### src/rtl/write_scoreboard_pkg.sv
// write_scoreboard_pkg: shared register, write-descriptor and counter types for the write scoreboard
package write_scoreboard_pkg;
    localparam int SB_CNT_W = 3;
    typedef logic [4:0] creg_addr_t;
    typedef enum logic [1:0] {SRC_ALU = 2'd0, SRC_MEM = 2'd1, SRC_IMM = 2'd2, SRC_PC = 2'd3} src_t;
    typedef struct packed {
        logic       valid;
        src_t       src;
        logic [31:0] value;
        creg_addr_t dst;
    } write_reg_t;
    typedef logic [SB_CNT_W-1:0] sb_cnt_t;
endpackage

### src/rtl/write_sb_counter.sv
// write_sb_counter: one register's outstanding-write counter with net delta, plus its load-pending flag
// Ports: clk, reset (async), flush; acc = bundle accepted; inc/dec = same-cycle issues/writebacks;
//        mem = youngest issue to this register is a load; busy, mem_pending; overflow (would exceed max
//        if accepted), underflow (writeback below zero this cycle).
module write_sb_counter #(
    parameter int CNT_W = 3,
    parameter int DW    = 2
) (
    input  logic          clk,
    input  logic          reset,
    input  logic          flush,
    input  logic          acc,
    input  logic [DW-1:0] inc,
    input  logic [DW-1:0] dec,
    input  logic          mem,
    output logic          busy,
    output logic          mem_pending,
    output logic          overflow,
    output logic          underflow
);
    localparam int SW = CNT_W + DW + 1;
    localparam logic signed [SW-1:0] MAX = SW'((1 << CNT_W) - 1);
    logic [CNT_W-1:0] count;
    logic signed [SW-1:0] c_s, i_s, d_s, a_s, tot, nxt;
    always_comb begin
        c_s = SW'(count);
        i_s = SW'(inc);
        d_s = SW'(dec);
        a_s = acc ? i_s : '0;
        tot = c_s + i_s - d_s;
        nxt = c_s + a_s - d_s;
    end
    // overflow uses the would-be issues so it can gate acceptance of the bundle
    assign overflow  = tot > MAX;
    assign underflow = nxt[SW-1] & ~flush;
    assign busy      = count != '0;
    always_ff @(posedge clk or posedge reset) begin
        if (reset) begin
            count       <= '0;
            mem_pending <= 1'b0;
        end else if (flush) begin
            count       <= '0;
            mem_pending <= 1'b0;
        end else begin
            count       <= nxt[SW-1] ? '0 : nxt[CNT_W-1:0];
            mem_pending <= (nxt[SW-1] || nxt == '0) ? 1'b0 : (acc && inc != '0) ? mem : mem_pending;
        end
    end
endmodule

### src/rtl/write_scoreboard.sv
// write_scoreboard: tracks outstanding register writes and stalls issue bundles on RAW hazards
// Ports: clk, reset (async); flush; issue_valid/issue_wr/issue_rs/issue_rt per lane (lane 0 oldest);
//        issue_ready (whole bundle accepted); wb_valid/wb_dst per writeback port; busy, mem_pending
//        per register; err_underflow (sticky).
module write_scoreboard
    import write_scoreboard_pkg::*;
#(
    parameter int ISSUE_WIDTH = 2,
    parameter int WB_WIDTH    = 2,
    parameter int CNT_W       = 3
) (
    input  logic                         clk,
    input  logic                         reset,
    input  logic                         flush,
    input  logic [ISSUE_WIDTH-1:0]       issue_valid,
    input  write_reg_t [ISSUE_WIDTH-1:0] issue_wr,
    input  creg_addr_t [ISSUE_WIDTH-1:0] issue_rs,
    input  creg_addr_t [ISSUE_WIDTH-1:0] issue_rt,
    output logic                         issue_ready,
    input  logic [WB_WIDTH-1:0]          wb_valid,
    input  creg_addr_t [WB_WIDTH-1:0]    wb_dst,
    output logic [31:0]                  busy,
    output logic [31:0]                  mem_pending,
    output logic                         err_underflow
);
    localparam int MW = ISSUE_WIDTH > WB_WIDTH ? ISSUE_WIDTH : WB_WIDTH;
    localparam int DW = $clog2(MW + 1);
    logic [ISSUE_WIDTH-1:0] trk;
    logic hazard, accept, unused_value;
    logic [DW-1:0] inc [32];
    logic [DW-1:0] dec [32];
    logic [31:0] mem_y, ovf, uf;
    // busy[0] is constant 0, so register 0 sources never hazard; tracked dsts are nonzero
    always_comb begin
        hazard       = 1'b0;
        unused_value = 1'b0;
        for (int i = 0; i < ISSUE_WIDTH; i++) begin
            trk[i]       = issue_valid[i] && issue_wr[i].valid && issue_wr[i].dst != '0;
            unused_value = unused_value ^ (^issue_wr[i].value);
        end
        for (int i = 0; i < ISSUE_WIDTH; i++) begin
            hazard = hazard | (issue_valid[i] && (busy[issue_rs[i]] || busy[issue_rt[i]]));
            for (int j = 0; j < i; j++)
                hazard = hazard | (issue_valid[i] && trk[j] &&
                         (issue_rs[i] == issue_wr[j].dst || issue_rt[i] == issue_wr[j].dst));
        end
    end
    // later lanes overwrite mem_y so the youngest write to a register decides its load flag
    always_comb begin
        mem_y = '0;
        for (int r = 0; r < 32; r++) begin
            inc[r] = '0;
            dec[r] = '0;
        end
        for (int i = 0; i < ISSUE_WIDTH; i++)
            if (trk[i]) begin
                inc[issue_wr[i].dst]   = inc[issue_wr[i].dst] + DW'(1);
                mem_y[issue_wr[i].dst] = issue_wr[i].src == SRC_MEM;
            end
        for (int w = 0; w < WB_WIDTH; w++)
            if (wb_valid[w] && wb_dst[w] != '0)
                dec[wb_dst[w]] = dec[wb_dst[w]] + DW'(1);
    end
    assign issue_ready = ~reset & ~hazard & ~|ovf & ~flush;
    assign accept      = issue_ready & |issue_valid;
    assign busy[0]        = 1'b0;
    assign mem_pending[0] = 1'b0;
    assign ovf[0]         = 1'b0;
    assign uf[0]          = 1'b0;
    for (genvar r = 1; r < 32; r++) begin : g_cnt
        write_sb_counter #(.CNT_W(CNT_W), .DW(DW)) u_cnt (
            .clk(clk), .reset(reset), .flush(flush), .acc(accept),
            .inc(inc[r]), .dec(dec[r]), .mem(mem_y[r]),
            .busy(busy[r]), .mem_pending(mem_pending[r]),
            .overflow(ovf[r]), .underflow(uf[r])
        );
    end
    always_ff @(posedge clk or posedge reset) begin
        if (reset) err_underflow <= 1'b0;
        else if (|uf) err_underflow <= 1'b1;
    end
endmodule

### config.mk
export PLATFORM = ihp-sg13g2
export DESIGN_NAME = write_scoreboard
export DESIGN_NICKNAME = d
export VERILOG_FILES = /design/src/rtl/write_scoreboard_pkg.sv /design/src/rtl/write_sb_counter.sv /design/src/rtl/write_scoreboard.sv
export SDC_FILE = /design/constraint.sdc
export NUM_CORES = 1
export LEC_CHECK = 0
export ABC_AREA = 1
export BUFFER_PORTS_ARGS = -buffer_cell sg13g2_buf_2
export CELL_PAD_IN_SITES_DETAIL_PLACEMENT = 2
export CELL_PAD_IN_SITES_GLOBAL_PLACEMENT = 2
export CORE_MARGIN = 35
export CORE_UTILIZATION = 25
export CTS_CLUSTER_DIAMETER = 100
export DETAILED_ROUTE_END_ITERATION = 8
export GPL_TIMING_DRIVEN = 1
export PLACE_DENSITY_LB_ADDON = 0.25
export SLEW_MARGIN = 20
export SYNTH_ARGS = -nofsm -noshare
export SYNTH_HDL_FRONTEND = slang
export SYNTH_SLANG_ARGS = --single-unit
### constraint.sdc
create_clock -name clk -period 4.5 [get_ports clk]
set_input_delay 0.9 -clock clk [delete_from_list [all_inputs] [get_ports clk]]
set_output_delay 0.9 -clock clk [all_outputs]
set_load 0.01 [all_outputs]
### ihp-sg13g2_excerpts/config.mk
# From ihp-sg13g2/config.mk (excerpt)
# The design's config.mk overrides what is set with ?=.
export DONT_USE_CELLS += \
sg13g2_lgcp_1 \
sg13g2_sighold \
sg13g2_slgcp_1 \
sg13g2_dfrbp_2
export CORE_MARGIN ?= 17.5
export PLACE_DENSITY ?= 0.65
export MIN_ROUTING_LAYER    ?= Metal2
export MAX_ROUTING_LAYER    ?= Metal5
### ihp-sg13g2_excerpts/tech.lef
# From ihp-sg13g2/lef/sg13g2_tech.lef (excerpt)
LAYER Metal2
  TYPE ROUTING ;
  DIRECTION VERTICAL ;
  PITCH 0.48 ;
  WIDTH 0.20 ;
END Metal2
LAYER Metal3
  TYPE ROUTING ;
  DIRECTION HORIZONTAL ;
  PITCH 0.42 ;
  WIDTH 0.20 ;
END Metal3
LAYER Metal4
  TYPE ROUTING ;
  DIRECTION VERTICAL ;
  PITCH 0.48 ;
  WIDTH 0.20 ;
END Metal4
LAYER Metal5
  TYPE ROUTING ;
  DIRECTION HORIZONTAL ;
  PITCH 0.42 ;
  WIDTH 0.20 ;
END Metal5
# From ihp-sg13g2/lef/sg13g2_stdcell.lef (excerpt)
SITE CoreSite
  CLASS CORE ;
  SIZE 0.48 BY 3.78 ;
END CoreSite
### ihp-sg13g2_excerpts/setRC.tcl
# From ihp-sg13g2/setRC.tcl (excerpt)
# Resistance in kohm and capacitance in pF, per um of wire. Final timing uses extracted values instead.
set_layer_rc -layer Metal2 -resistance 2.53519E-03 -capacitance 1.69121E-04
set_layer_rc -layer Metal3 -resistance 1.54329E-03 -capacitance 1.82832E-04
set_layer_rc -layer Metal4 -resistance 6.31424E-04 -capacitance 1.66454E-04
set_layer_rc -layer Metal5 -resistance 6.84051E-04 -capacitance 8.57431E-05
set_wire_rc -signal -resistance 2.07259E-03 -capacitance 1.73072E-04
set_wire_rc -clock -resistance 2.48603E-03 -capacitance 1.44812E-04
### ihp-sg13g2_excerpts/cells.lib
/* Excerpt of the cell library that the flow read, with its values unchanged. Cells: for some kinds
   of gate, the type with the most total area after synthesis of the first run. Some cells of the
   worst setup path after layout of the first run are included. Some of that path's arcs have their
   delay table, with only the index points near the path's slews and loads. Everything else is left
   out. */
/* ihp-sg13g2/lib/sg13g2_stdcell_typ_1p20V_25C.lib */
library (sg13g2_stdcell_typ_1p20V_25C) {
  delay_model : table_lookup;
  capacitive_load_unit (1,pf);
  leakage_power_unit : "1pW";
  time_unit : "1ns";
  voltage_unit : "1V";
  nom_temperature : 25;
  nom_voltage : 1.2;
  operating_conditions (sg13g2_stdcell_typ_1p20V_25C) {
    process : 1;
    temperature : 25;
    voltage : 1.2;
  }
  lu_table_template (TIMING_DELAY_7x7ds1) {
    variable_1 : input_net_transition;
    variable_2 : total_output_net_capacitance;
  }
  cell (sg13g2_buf_1) {
    area : 7.2576;
    pin (X) {
      direction : "output";
      function : "A";
      timing () {
        related_pin : "A";
        timing_sense : positive_unate;
        timing_type : combinational;
        cell_rise (TIMING_DELAY_7x7ds1) {
          index_1 ("0.0186, 0.0966");
          index_2 ("0.001, 0.0234, 0.039");
          values ( \
            "0.0497009, 0.115315, 0.158891", \
            "0.0829743, 0.149228, 0.192875" \
          );
        }
        cell_fall (TIMING_DELAY_7x7ds1) {
          index_1 ("0.0186, 0.0966");
          index_2 ("0.001, 0.0234, 0.039");
          values ( \
            "0.0526983, 0.107891, 0.142774", \
            "0.0854813, 0.142136, 0.177085" \
          );
        }
      }
    }
    pin (A) {
      direction : "input";
      capacitance : 0.00226339;
    }
  }
  cell (sg13g2_buf_2) {
    area : 9.072;
    pin (X) {
      direction : "output";
      function : "A";
      timing () {
        related_pin : "A";
        timing_sense : positive_unate;
        timing_type : combinational;
        cell_rise (TIMING_DELAY_7x7ds1) {
          index_1 ("0.0186, 0.0966");
          index_2 ("0.001, 0.0468");
          values ( \
            "0.0560683, 0.126202", \
            "0.0935084, 0.164723" \
          );
        }
      }
    }
    pin (A) {
      direction : "input";
      capacitance : 0.00261926;
    }
  }
  cell (sg13g2_dfrbpq_1) {
    area : 48.9888;
    cell_leakage_power : 510.516;
    pin (Q) {
      direction : "output";
      function : "IQ";
    }
    pin (CLK) {
      direction : "input";
      capacitance : 0.00276968;
    }
    pin (D) {
      direction : "input";
      capacitance : 0.00141962;
    }
    pin (RESET_B) {
      direction : "input";
      capacitance : 0.00508666;
    }
    ff (IQ,IQN) {
      clear : "RESET_B'";
      clocked_on : "CLK";
      next_state : "D";
    }
  }
  cell (sg13g2_inv_2) {
    area : 7.2576;
    pin (Y) {
      direction : "output";
      function : "!(A)";
      timing () {
        related_pin : "A";
        timing_sense : negative_unate;
        timing_type : combinational;
        cell_fall (TIMING_DELAY_7x7ds1) {
          index_1 ("0.0186, 0.0966");
          index_2 ("0.001, 0.0468, 0.078");
          values ( \
            "0.0173028, 0.0716669, 0.106156", \
            "0.0342181, 0.117249, 0.15504" \
          );
        }
      }
    }
    pin (A) {
      direction : "input";
      capacitance : 0.00567488;
    }
  }
  cell (sg13g2_nand2_1) {
    area : 7.2576;
    cell_leakage_power : 81.2456;
    pin (Y) {
      direction : "output";
      function : "!(A*B)";
    }
    pin (A) {
      direction : "input";
      capacitance : 0.00288593;
    }
    pin (B) {
      direction : "input";
      capacitance : 0.00297812;
    }
  }
  cell (sg13g2_nand3_1) {
    area : 9.072;
    pin (Y) {
      direction : "output";
      function : "!(A*B*C)";
      timing () {
        related_pin : "B";
        timing_sense : negative_unate;
        timing_type : combinational;
        cell_rise (TIMING_DELAY_7x7ds1) {
          index_1 ("0.0186, 0.0966, 0.174");
          index_2 ("0.001, 0.0234");
          values ( \
            "0.0295372, 0.0930953", \
            "0.057047, 0.136423", \
            "0.0721303, 0.171405" \
          );
        }
      }
    }
    pin (A) {
      direction : "input";
      capacitance : 0.00287977;
    }
    pin (B) {
      direction : "input";
      capacitance : 0.00300949;
    }
    pin (C) {
      direction : "input";
      capacitance : 0.00297917;
    }
  }
  cell (sg13g2_nor2_1) {
    area : 7.2576;
    cell_leakage_power : 82.9235;
    pin (Y) {
      direction : "output";
      function : "!(A+B)";
      timing () {
        related_pin : "B";
        timing_sense : negative_unate;
        timing_type : combinational;
        cell_fall (TIMING_DELAY_7x7ds1) {
          index_1 ("0.0186, 0.0966");
          index_2 ("0.001, 0.0234");
          values ( \
            "0.0219387, 0.0737406", \
            "0.0431965, 0.119781" \
          );
        }
      }
    }
    pin (A) {
      direction : "input";
      capacitance : 0.00304068;
    }
    pin (B) {
      direction : "input";
      capacitance : 0.00291906;
    }
  }
}
; The excerpt's cells in the synthesized netlist of the first run
[synth_cells_by_type]
columns = cell, count, area_um2
row1 = dfrbpq_1, 125, 6123.6
row2 = nand2_1, 522, 3788.5
row3 = nand3_1, 277, 2512.9
row4 = nor2_1, 317, 2300.7
row5 = buf_1, 159, 1154.0
row6 = buf_2, 21, 190.5
row7 = inv_2, 21, 152.4
row8 = types not in the excerpt (28), 1312, 12845.3
row9 = all cells, 2754, 29067.8

; Slew, load and delay along the final worst setup path of the first run
; Loads are pin plus wire capacitance. Wire resistance can move a delay away from a plain table lookup.
[layout_path_start]
path_type = input port to output port
input_arrival_ns = 0.9000
[layout_path_arcs]
columns = cell, arc, edge_in_out, wire_delay_in_ns, input_slew_ns, fanout, load_pF, arc_delay_ns, t_out_ns
row1 = buf_2, A->X, fall->fall, 0.0001, 0.0003, 5, 0.0389, 0.1021, 1.0022
row2 = nand2_1, B->Y, fall->rise, 0.0018, 0.0717, 3, 0.0304, 0.1392, 1.1432
row3 = inv_4, A->Y, rise->fall, 0.0006, 0.1363, 4, 0.0209, 0.0573, 1.2010
row4 = nand3_1, B->Y, fall->rise, 0.0001, 0.0396, 1, 0.0066, 0.0539, 1.2550
row5 = inv_2, A->Y, rise->fall, 0.0000, 0.0564, 2, 0.0083, 0.0364, 1.2915
row6 = nand2_1, A->Y, fall->rise, 0.0000, 0.0245, 1, 0.0050, 0.0359, 1.3274
row7 = nand2_1, A->Y, rise->fall, 0.0001, 0.0445, 1, 0.0094, 0.0753, 1.4028
row8 = nor2_2, B->Y, fall->rise, 0.0001, 0.0668, 1, 0.0070, 0.0642, 1.4672
row9 = nor2_1, B->Y, rise->fall, 0.0001, 0.0534, 1, 0.0038, 0.0394, 1.5067
row10 = nor2_1, B->Y, fall->rise, 0.0000, 0.0386, 2, 0.0150, 0.1260, 1.6328
row11 = nand3_1, C->Y, rise->fall, 0.0002, 0.1392, 1, 0.0114, 0.1598, 1.7929
row12 = nor2_2, B->Y, fall->rise, 0.0002, 0.1198, 4, 0.0528, 0.2294, 2.0224
row13 = (+2 left out), --, --, --, --, --, --, --, --
row14 = inv_1, A->Y, fall->rise, 0.0000, 0.0464, 2, 0.0068, 0.0461, 2.2719
row15 = nand2_1, A->Y, rise->fall, 0.0000, 0.0392, 1, 0.0036, 0.0479, 2.3198
row16 = nand2_1, B->Y, fall->rise, 0.0000, 0.0359, 1, 0.0315, 0.1217, 2.4416
row17 = nand2_1, A->Y, rise->fall, 0.0016, 0.1378, 1, 0.0034, 0.0734, 2.5166
row18 = nor2_1, B->Y, fall->rise, 0.0000, 0.0523, 1, 0.0209, 0.1673, 2.6839
row19 = nand2_1, B->Y, rise->fall, 0.0006, 0.1871, 1, 0.0034, 0.0889, 2.7734
row20 = nor2_1, B->Y, fall->rise, 0.0000, 0.0510, 1, 0.0080, 0.0877, 2.8611
row21 = nand2_2, B->Y, rise->fall, 0.0001, 0.0854, 2, 0.0092, 0.0738, 2.9350
row22 = buf_1, A->X, fall->fall, 0.0001, 0.0444, 1, 0.0040, 0.0711, 3.0062
row23 = nor2_1, B->Y, fall->rise, 0.0000, 0.0233, 2, 0.0097, 0.0887, 3.0950
row24 = buf_1, A->X, rise->rise, 0.0001, 0.0960, 1, 0.0170, 0.1299, 3.2249
row25 = buf_2, A->X, rise->rise, 0.0005, 0.0780, 1, 0.0158, 0.1074, 3.3329
[layout_path_end]
arrival_time_ns = 3.3332
required_ns = 3.6000
path_slack_ns = 0.2668

==> results of run 1 <==
-- final timing paths --
path,to,depth (start not counted),slack (ns)
hold reg to reg,err_underflow,2,0.29
max in group asynchronous,g_cnt[31].u_cnt.count[1],6,2.51
setup reg to reg,err_underflow,32,1.00
min in group asynchronous,g_cnt[21].u_cnt.count[2],2,0.98
setup / recovery,issue_ready,26,0.27
hold / removal,err_underflow,2,0.29
-- flip-flops by register name (all words and copies together), names as in the netlist --
register,count
g_cnt.u_cnt.count,93
err_underflow,1
g_cnt.u_cnt.mem_pending,31
-- worst min-delay path: stages, from the launching register on --
cell      delay [ns]
dfrbpq_1        0.18
inv_1           0.04
nand2_2         0.04
-- routing by layer --
layer   global-route usage, %  vias up  share of wire, %
Metal5                      0        -             0.030
Metal4                  0.117        4               2.0
Metal3                   13.3      270                45
Metal2                   19.6     8726                53
Metal1                      -     9618                 -
-- cells by family (layout without fill, tap and decap cells) --
| kind of cell | after synthesis | count (layout) | synth area share (%) |
|---|---|---|---|
| buffers and inverters | 584 | 1058 | 15.9 |
| XOR/XNOR | 121 | 121 | 6.04 |
| AND/OR/NAND/NOR | 1644 | 1644 | 48.0 |
| other | 1 | 2 | 0.0250 |
| flip-flops | 125 | 125 | 21.1 |
| AO/OA/AOI/OAI | 279 | 279 | 9.00 |
-- cell type report --
cell class,count,area (sq um)
clock buffers,49,2220
clock inverters,3,16.3
fillers,8740,80400
inverters,358,2060
multi-input cells,2044,18300
flip-flops and latches,125,6120
tie cells,2,14.5
repair buffers,648,5520
-- synthesized netlist by cell type, types with 40 or more instances --
| cell type | count |
|---|---|
| nor2b_1 | 101 |
| xnor2_1 | 72 |
| nand2_2 | 76 |
| nor2_2 | 47 |
| nor3_1 | 92 |
| buf_1 | 159 |
| xor2_1 | 49 |
| inv_1 | 325 |
| o21ai_1 | 77 |
| nor2_1 | 317 |
| nand2_1 | 522 |
| nand3_1 | 277 |
| nand2b_1 | 79 |
| a21oi_1 | 170 |
| dfrbpq_1 | 125 |
| and2_1 | 40 |
-- power by group through the flow --
stage	clock network, mW	logic, mW	registers [mW]
after floorplan	0	0.396	1.58
after global placement	0	0.614	1.58
after detailed placement	0	0.633	1.58
after CTS	2.17	0.638	1.57
after global routing	2.23	0.703	1.58
final	2.15	0.629	1.57
-- through the flow --
stage	instances	util, %	setup WS, ns
finish	3229	29.9	0.267
global route	3229	29.9	0.0348
CTS	3221	29.8	0.229
detailed placement	3169	27.9	-0.0802
global placement	3169	27.9	-0.0122
floorplan	2755	-	1.04
-- repair_timing --
| item | 4_1_cts | 5_1_grt |
|---|---|---|
| resized for setup | 0 | 6 |
| setup buffers | 0 | 8 |
| endpoints found under the setup margin | 0 | 5 |
==> results.yml, run 1 <==
grt:
  grt_pass1_vias: 20200
  antenna_found_initial: 0
  grt_pass1_wl_mm: 156
  grt_max_degree: 17
  grt-ovfl-total: 0
  grt.total_usage_pct: 8.11
status:
  status: "complete, but fails checks"
  violations: "fanout limit"
placement:
  io_buffers: 116
  dpl-instance-area_sq_um: 32000
  place.gp.congestion: 0.518
  hpwl_mm: 91.6
critical_path:
  cp_num_buf_inv: 8
  critPathRequiredTime_ns: 3.60
  start_kind: "input pin"
  cp_slowest_stage_delay_ns: 0.23
  critical_path.startpoint: "issue_wr[1]"
  timing.rr.start: "g_cnt[11].u_cnt.count[1]"
  slowest_stage: "nor2_2"
  endpoint_kind: "primary output"
  path_common_cell: "nand2_1"
  worstSetupPathType: "in2out"
  critical_path.max_fanout: 5
  critPathTopFamily: "simple AND/OR/NAND/NOR gates"
  cp.arrival_ns: 3.33
routing:
  first_pass_iters: 4
  post-route-drc-count: 0
  num_vias: 18600
  vias_per_cell: 5.77
  drtIter0Drc: 804
  wl_per_cell_microns: 33.2
  routed_wirelength_mm: 107
  final_antenna_net_count: 0
  route.metal4.wl_mm: 2.18
  wl_metal3_mm: 48.1
  wl_metal2_mm: 56.8
yosys:
  syn_area_sq_um: 29100
  synth_top_cell_area_share_pct: 21.1
  synth_top_area_cell: "dfrbpq_1"
  syn_inst: 2754
  yosysSeqAreaShare_pct: 21.1
  post_synth_num_cell_types: 35
  netlist_top_cells_area: "dfrbpq_1, nand2_1, nand3_1"
  ys.flop_type: "dfrbpq_1"
  ys_warn_count: 1
  avgSynthCellArea_sq_um: 10.6
  yosys_register_bits: 125
timing:
  period_minus_slack_ns: 4.23
  skew_ns: 0.0161
  hold_slack_ns: 0.294
  rsz0062_at_grt: "no"
  slew_viol_final: 0
  setup_viol: 0
  fmax_mhz: 236
  fin_crit_sh_pct: 94.1
  fanout_violations: 1
  finalHoldViolCount: 0
  relSlewSlack_pct: 73.8
  worstMarginPinSlew_ns: 0.658
  tns_ns: 0
power_and_ir_drop:
  cellInternalPower_mw: 3.35
  p_per_area_nw_per_um2: 127
  pwr-share-comb_pct: 14.5
  p_sw_mw: 0.995
  switching_share_pct: 22.9
  power_mw: 4.35
  vdd_drop_max_uv: 12600
  leakage_nw: 5050
  seq_power_share_pct: 36.2
  clock_power_share_pct: 49.3
final_layout:
  layout_commonest_cell: "nand2_1"
  final_cell_mix: "nand2_1, buf_1, inv_1"
  fin_area_sq_um: 34300
  diodes: 0
  synthToLayoutAreaGrowth_pct: 18.0
  drive_gt1_share_pct: 12.9
  fin_nets: 3345
clock_tree:
  cts.sinks: 125
  root_buffer: "buf_16"
  htreeDepth: 5
  path_clk_slew_ns: 0.02
  cts_made_buffers: 49
  cts_tree: "done"
  clk_path_buf_depth: 3
  ctsHoldBuffers: 0
  clk_latency_ns: 0.32
die:
  num_rows: 89
  nWellTaps: 0
  pin_count: 183
  core_area_sq_um: 115000
  die_height_microns: 411
  start_util_pct: 25.4
  dieArea_sq_um: 169000
  die_w_microns: 411
job:
  drv_cap: 0
worst_hold_path:
  min_path_type: "reg2reg"
  min_from: "err_underflow"
Power figures use the tool's default switching activity.
==> inputs of run 2 (changes only) <==
Clock period 4.5 ns to 5.06 ns, I/O delays scaled along.
==> results.yml, run 2 (synthesis gave the netlist of run 1 again) <==
status:
  status: "complete, but fails checks"
  violations: "fanout limit"
grt:
  grt_pass1_wl_mm: 154
  grt.total_usage_pct: 8.03
  grt_pass1_vias: 19600
  grt-ovfl-total: 0
  antenna_found_initial: 0
  grt_max_degree: 17
final_layout:
  top_register: "g_cnt.u_cnt.count"
  fin_nets: 3201
  fillCellCount: 8733
  diodes: 0
  layout_commonest_cell: "nand2_1"
  synthToLayoutAreaGrowth_pct: 13.5
  fin_util_pct: 28.8
  largest_reg_flops: 93
  top_regs: "g_cnt.u_cnt.count: 93 flops, g_cnt.u_cnt.mem_pending: 31 flops, err_underflow: 1 flops"
  drive_gt1_share_pct: 12.4
  final_cell_mix: "nand2_1, buf_1, inv_1"
critical_path:
  cp_slowest_stage_delay_ns: 0.43
  critPathRequiredTime_ns: 4.05
  slowest_stage: "nand3_1"
  critical_path.max_fanout: 8
  path_common_cell: "nand2_1"
  reg2regPathDepth: 31
  path_depth: 26
  start_kind: "input pin"
  critPathTopFamily: "simple AND/OR/NAND/NOR gates"
  cp.arrival_ns: 3.77
  endpoint_kind: "primary output"
  cp_num_buf_inv: 8
  worstSetupPathType: "in2out"
  rrSetupSlack_ns: 1.19
routing:
  final_antenna_net_count: 0
  routed_wirelength_mm: 105
  num_vias: 18200
  drtIter0Drc: 880
  wl_per_cell_microns: 34.2
  vias_per_cell: 5.89
  post-route-drc-count: 0
  first_pass_iters: 5
die:
  die_w_microns: 411
  pin_count: 183
  die_height_microns: 411
  start_util_pct: 25.4
  dieArea_sq_um: 169000
  core_area_sq_um: 115000
  num_rows: 89
  nWellTaps: 0
timing:
  hold_slack_ns: 0.292
  fanout_violations: 1
  relSlewSlack_pct: 65.5
  period_minus_slack_ns: 4.78
  slew_viol_final: 0
  finalHoldViolCount: 0
  setup_viol: 0
  fin_crit_sh_pct: 94.4
  worstMarginPinSlew_ns: 0.864
  skew_ns: 0.0251
  fin_ws_ns: 0.281
  rsz0062_at_grt: "no"
  fmax_mhz: 209
  tns_ns: 0
placement:
  place_ws_ns: 0.0258
  hpwl_mm: 90.1
  place.gp.congestion: 0.520
  io_buffers: 116
clock_tree:
  cts_setup_buffers: 0
  clk_latency_ns: 0.33
  path_clk_slew_ns: 0.02
  ctsHoldBuffers: 0
  root_buffer: "buf_16"
  cts_made_buffers: 49
  clk_path_buf_depth: 3
  cts_tree: "done"
  cts_resized: 0
  htreeDepth: 5
  cts.sinks: 125
worst_hold_path:
  holdPathStages: 2
  min_path_type: "reg2reg"
job:
  drv_cap: 0
power_and_ir_drop:
  vdd_drop_max_uv: 5270
  p_per_area_nw_per_um2: 117
  leakage_nw: 5120
## run 2: changes by cell type in the layout (fill, tap and decap cells not counted), moves of 2 or more
| cell | change |
|---|---|
| buf_2 | -15 |
| buf_1 | -116 |
| buf_4 | -2 |
| nor2_2 | -4 |
| nor2_1 | +4 |
| buf_8 | -10 |
## run 2: final timing paths
path                                    startpoint                  endpoint
setup / recovery                         wb_dst[1]               issue_ready
hold / removal                       err_underflow             err_underflow
setup reg to reg           g_cnt[3].u_cnt.count[0]             err_underflow
hold reg to reg                      err_underflow             err_underflow
max in group asynchronous                    reset   g_cnt[3].u_cnt.count[1]
min in group asynchronous                    reset  g_cnt[11].u_cnt.count[0]
## run 2: routing by layer
layer	vias to the layer above	track usage, %	wire, microns
Metal1	9334	-	-
Metal2	8550	19.4	55600
Metal3	273	13.2	47600
Metal4	2	0.112	2220
Metal5	-	0	41
## run 2: metrics by stage
step	area (sq um)	instances	power [mW]
2_1_floorplan	29100	2755	1.76
5_1_grt	33000	3085	4.01
4_1_cts	33000	3085	3.89
3_3_place_gp	30800	3033	1.94
6_report	33000	3085	3.86
3_5_place_dp	30800	3033	1.95
## run 2: final cells by class
class	count	area, sq um	area share [%]
tie	2	14.5	0.0440
clock inverter	3	16.3	0.0495
sequential	125	6120	18.6
inverter	358	2060	6.24
multi-input combinational	2044	18300	55.5
timing repair buffer	504	4230	12.8
clock buffer	49	2220	6.74
## run 2: where the power goes
group	internal, mW	switching, mW
Sequential	1.38	0.0197
Clock	1.40	0.514
Combinational	0.179	0.359
## run 2: worst reg2reg max path, delay by kind of cell (launching register included)
kind | cells | stage delay (ns)
AOI/OAI and AO/OA | 2 | 0.23
buffers and inverters | 4 | 0.79
DFF | 1 | 0.21
and+or+nand+nor | 25 | 2.55
==> inputs of run 3 (changes only) <==
Settings changed: SYNTH_HIERARCHICAL from default to 1.
==> results.yml, run 3 <==
yosys:
  yosysSeqAreaShare_pct: 19.7
  synth_top_area_cell: "dfrbpq_1"
  ys.flop_type: "dfrbpq_1"
  post_synth_num_cell_types: 35
  synth_top_cell_area_share_pct: 19.7
  yosysMostFrequentCell: "nand2_1"
  syn_area_sq_um: 31100
  ys_top_cells_by_count: "nand2_1, inv_1, nor2_1, nand3_1, a21oi_1"
  syn_inst: 3065
  avgSynthCellArea_sq_um: 10.1
  netlist_top_cells_area: "dfrbpq_1, nand2_1, nand3_1"
  ys_warn_count: 34
  yosys_register_bits: 125
routing:
  num_vias: 23200
  vias_per_cell: 5.59
  routed_wirelength_mm: 125
  wl_metal3_mm: 53.1
  drtIter0Drc: 1034
  first_pass_iters: 5
  wl_metal2_mm: 69.0
  wl_per_cell_microns: 30.2
  final_antenna_net_count: 0
  route.metal4.wl_mm: 3.31
  post-route-drc-count: 0
worst_hold_path:
  min_path_type: "reg2reg"
  hold_end: "g_cnt[2].u_cnt/mem_pending"
  holdPathStages: 2
  min_from: "g_cnt[2].u_cnt/mem_pending"
critical_path:
  worstSetupPathType: "in2reg"
  slowest_stage: "nand4_1"
  start_kind: "input pin"
  timing.rr.start: "g_cnt[26].u_cnt/count[0]"
  cp_slowest_stage_delay_ns: 0.24
  cp_num_buf_inv: 15
  path_common_cell: "buf_8"
  endpoint_kind: "flip-flop"
  rrSetupSlack_ns: 1.47
  rr_endpoint: "err_underflow"
  reg2regPathDepth: 27
  critPathTopFamily: "simple AND/OR/NAND/NOR gates"
  critPathRequiredTime_ns: 5.28
  cp.arrival_ns: 5.10
  critical_path.max_fanout: 8
die:
  nWellTaps: 0
  dieArea_sq_um: 179000
  start_util_pct: 25.4
  pin_count: 183
  num_rows: 92
  die_height_microns: 423
  core_area_sq_um: 123000
  die_w_microns: 423
timing:
  skew_ns: 0.0335
  period_minus_slack_ns: 4.88
  worstMarginPinSlew_ns: 0.725
  fin_crit_sh_pct: 96.5
  fin_ws_ns: 0.178
  fmax_mhz: 205
  fanout_violations: 1
  finalHoldViolCount: 0
  relSlewSlack_pct: 71.1
  tns_ns: 0
  slew_viol_final: 0
  setup_viol: 0
final_layout:
  fillCellCount: 9308
  layout_commonest_cell: "buf_1"
  fin_nets: 4269
  top_regs: "g_cnt.u_cnt/count: 93 flops, g_cnt.u_cnt/mem_pending: 31 flops, err_underflow: 1 flops"
  diodes: 0
  stdcell_count: 4153
  largest_reg_flops: 93
  drive_gt1_share_pct: 20.6
  synthToLayoutAreaGrowth_pct: 36.5
  top_register: "g_cnt.u_cnt/count"
  final_cell_mix: "buf_1, nand2_1, inv_1"
  fin_area_sq_um: 42400
grt:
  grt_pass1_wl_mm: 186
  grt_max_degree: 17
  grt-ovfl-total: 0
  grt_pass1_vias: 24700
  antenna_found_initial: 2
  grt.total_usage_pct: 9.02
placement:
  io_buffers: 116
  dpl-instance-area_sq_um: 39200
  place.gp.congestion: 0.504
  place_ws_ns: -0.815
  hpwl_mm: 108
  placed_cells: 4063
status:
  status: "complete, but fails checks"
  violations: "fanout limit"
clock_tree:
  cts_made_buffers: 49
  cts_tree: "done"
  clk_path_buf_depth: 3
  root_buffer: "buf_16"
  path_clk_slew_ns: 0.02
  ctsHoldBuffers: 0
  cts.sinks: 125
  htreeDepth: 5
  clk_latency_ns: 0.33
power_and_ir_drop:
  p_per_area_nw_per_um2: 90.7
  vdd_drop_max_uv: 11300
  leakage_nw: 5070
  power_mw: 3.85
job:
  drv_cap: 0
## run 3: final cells by class
cell class              count  area, sq um  share of cell area [%]
clock buffers              49         2220                    5.24
clock inverters             3         16.3                  0.0385
inverters                 518         3240                    7.65
multi-input cells        2366        21900                    51.6
flip-flops and latches    125         6120                    14.4
tie cells                   2         14.5                  0.0342
repair buffers           1090         8930                    21.0
## run 3: metrics by stage
step / utilization [%] / hold WS [ns]
after global placement: 32.0 / 0.326
after global routing: 34.6 / 0.344
after CTS: 34.0 / 0.332
final: 34.6 / 0.327
after floorplan: - / 0.330
after detailed placement: 32.0 / 0.329
## run 3: cell families (layout without fill, tap and decap cells)
logic type,count (synthesis),count (layout),share of synthesized area [%]
AO/OA/AOI/OAI,375,375,11.6
XOR/XNOR,67,67,3.13
buffers and inverters,573,1660,12.3
flip-flops,125,125,19.7
other,1,2,0.0234
AND/OR/NAND/NOR,1924,1924,53.3
## run 3: layer usage
metal | share of wire, % | GRT usage (%) | vias up
Metal1 | - | - | 11900
Metal2 | 55 | 22.7 | 10900
Metal3 | 42 | 14.0 | 390
Metal4 | 2.6 | 0.160 | 0
Metal5 | 0 | 0 | -
## run 3: how the worst max path moves through the flow
stage / start / to / slack, ns / depth (start not counted)
after floorplan: issue_wr[2] / err_underflow / -0.48 / 34
after global placement: issue_wr[1] / err_underflow / -0.46 / 37
after detailed placement: issue_wr[1] / err_underflow / -0.82 / 40
after CTS: wb_dst[0] / err_underflow / 0.01 / 41
after global routing: wb_dst[1] / err_underflow / -0.06 / 42
final: wb_dst[1] / err_underflow / 0.18 / 41
## run 3: worst reg2reg max path: cells and delay by family, from the launching register on
family,cells,stage delay (ns)
XOR/XNOR,1,0.13
AO/OA/AOI/OAI,2,0.16
buffers and inverters,8,0.94
flip-flops,1,0.18
AND/OR/NAND/NOR,16,2.05
## run 3: timing repair
item / 4_1_cts / 5_1_grt
setup buffers: 18 / 23
resized for setup: 17 / 88
pin swaps: 13 / 50
setup endpoints to repair: 9 / 24
## run 3: power breakdown
part	internal [mW]	switching, mW	total [mW]
Clock	1.40	0.527	1.94
Combinational	0.184	0.345	0.530
Sequential	1.36	0.0168	1.38
Total	2.95	0.890	3.85
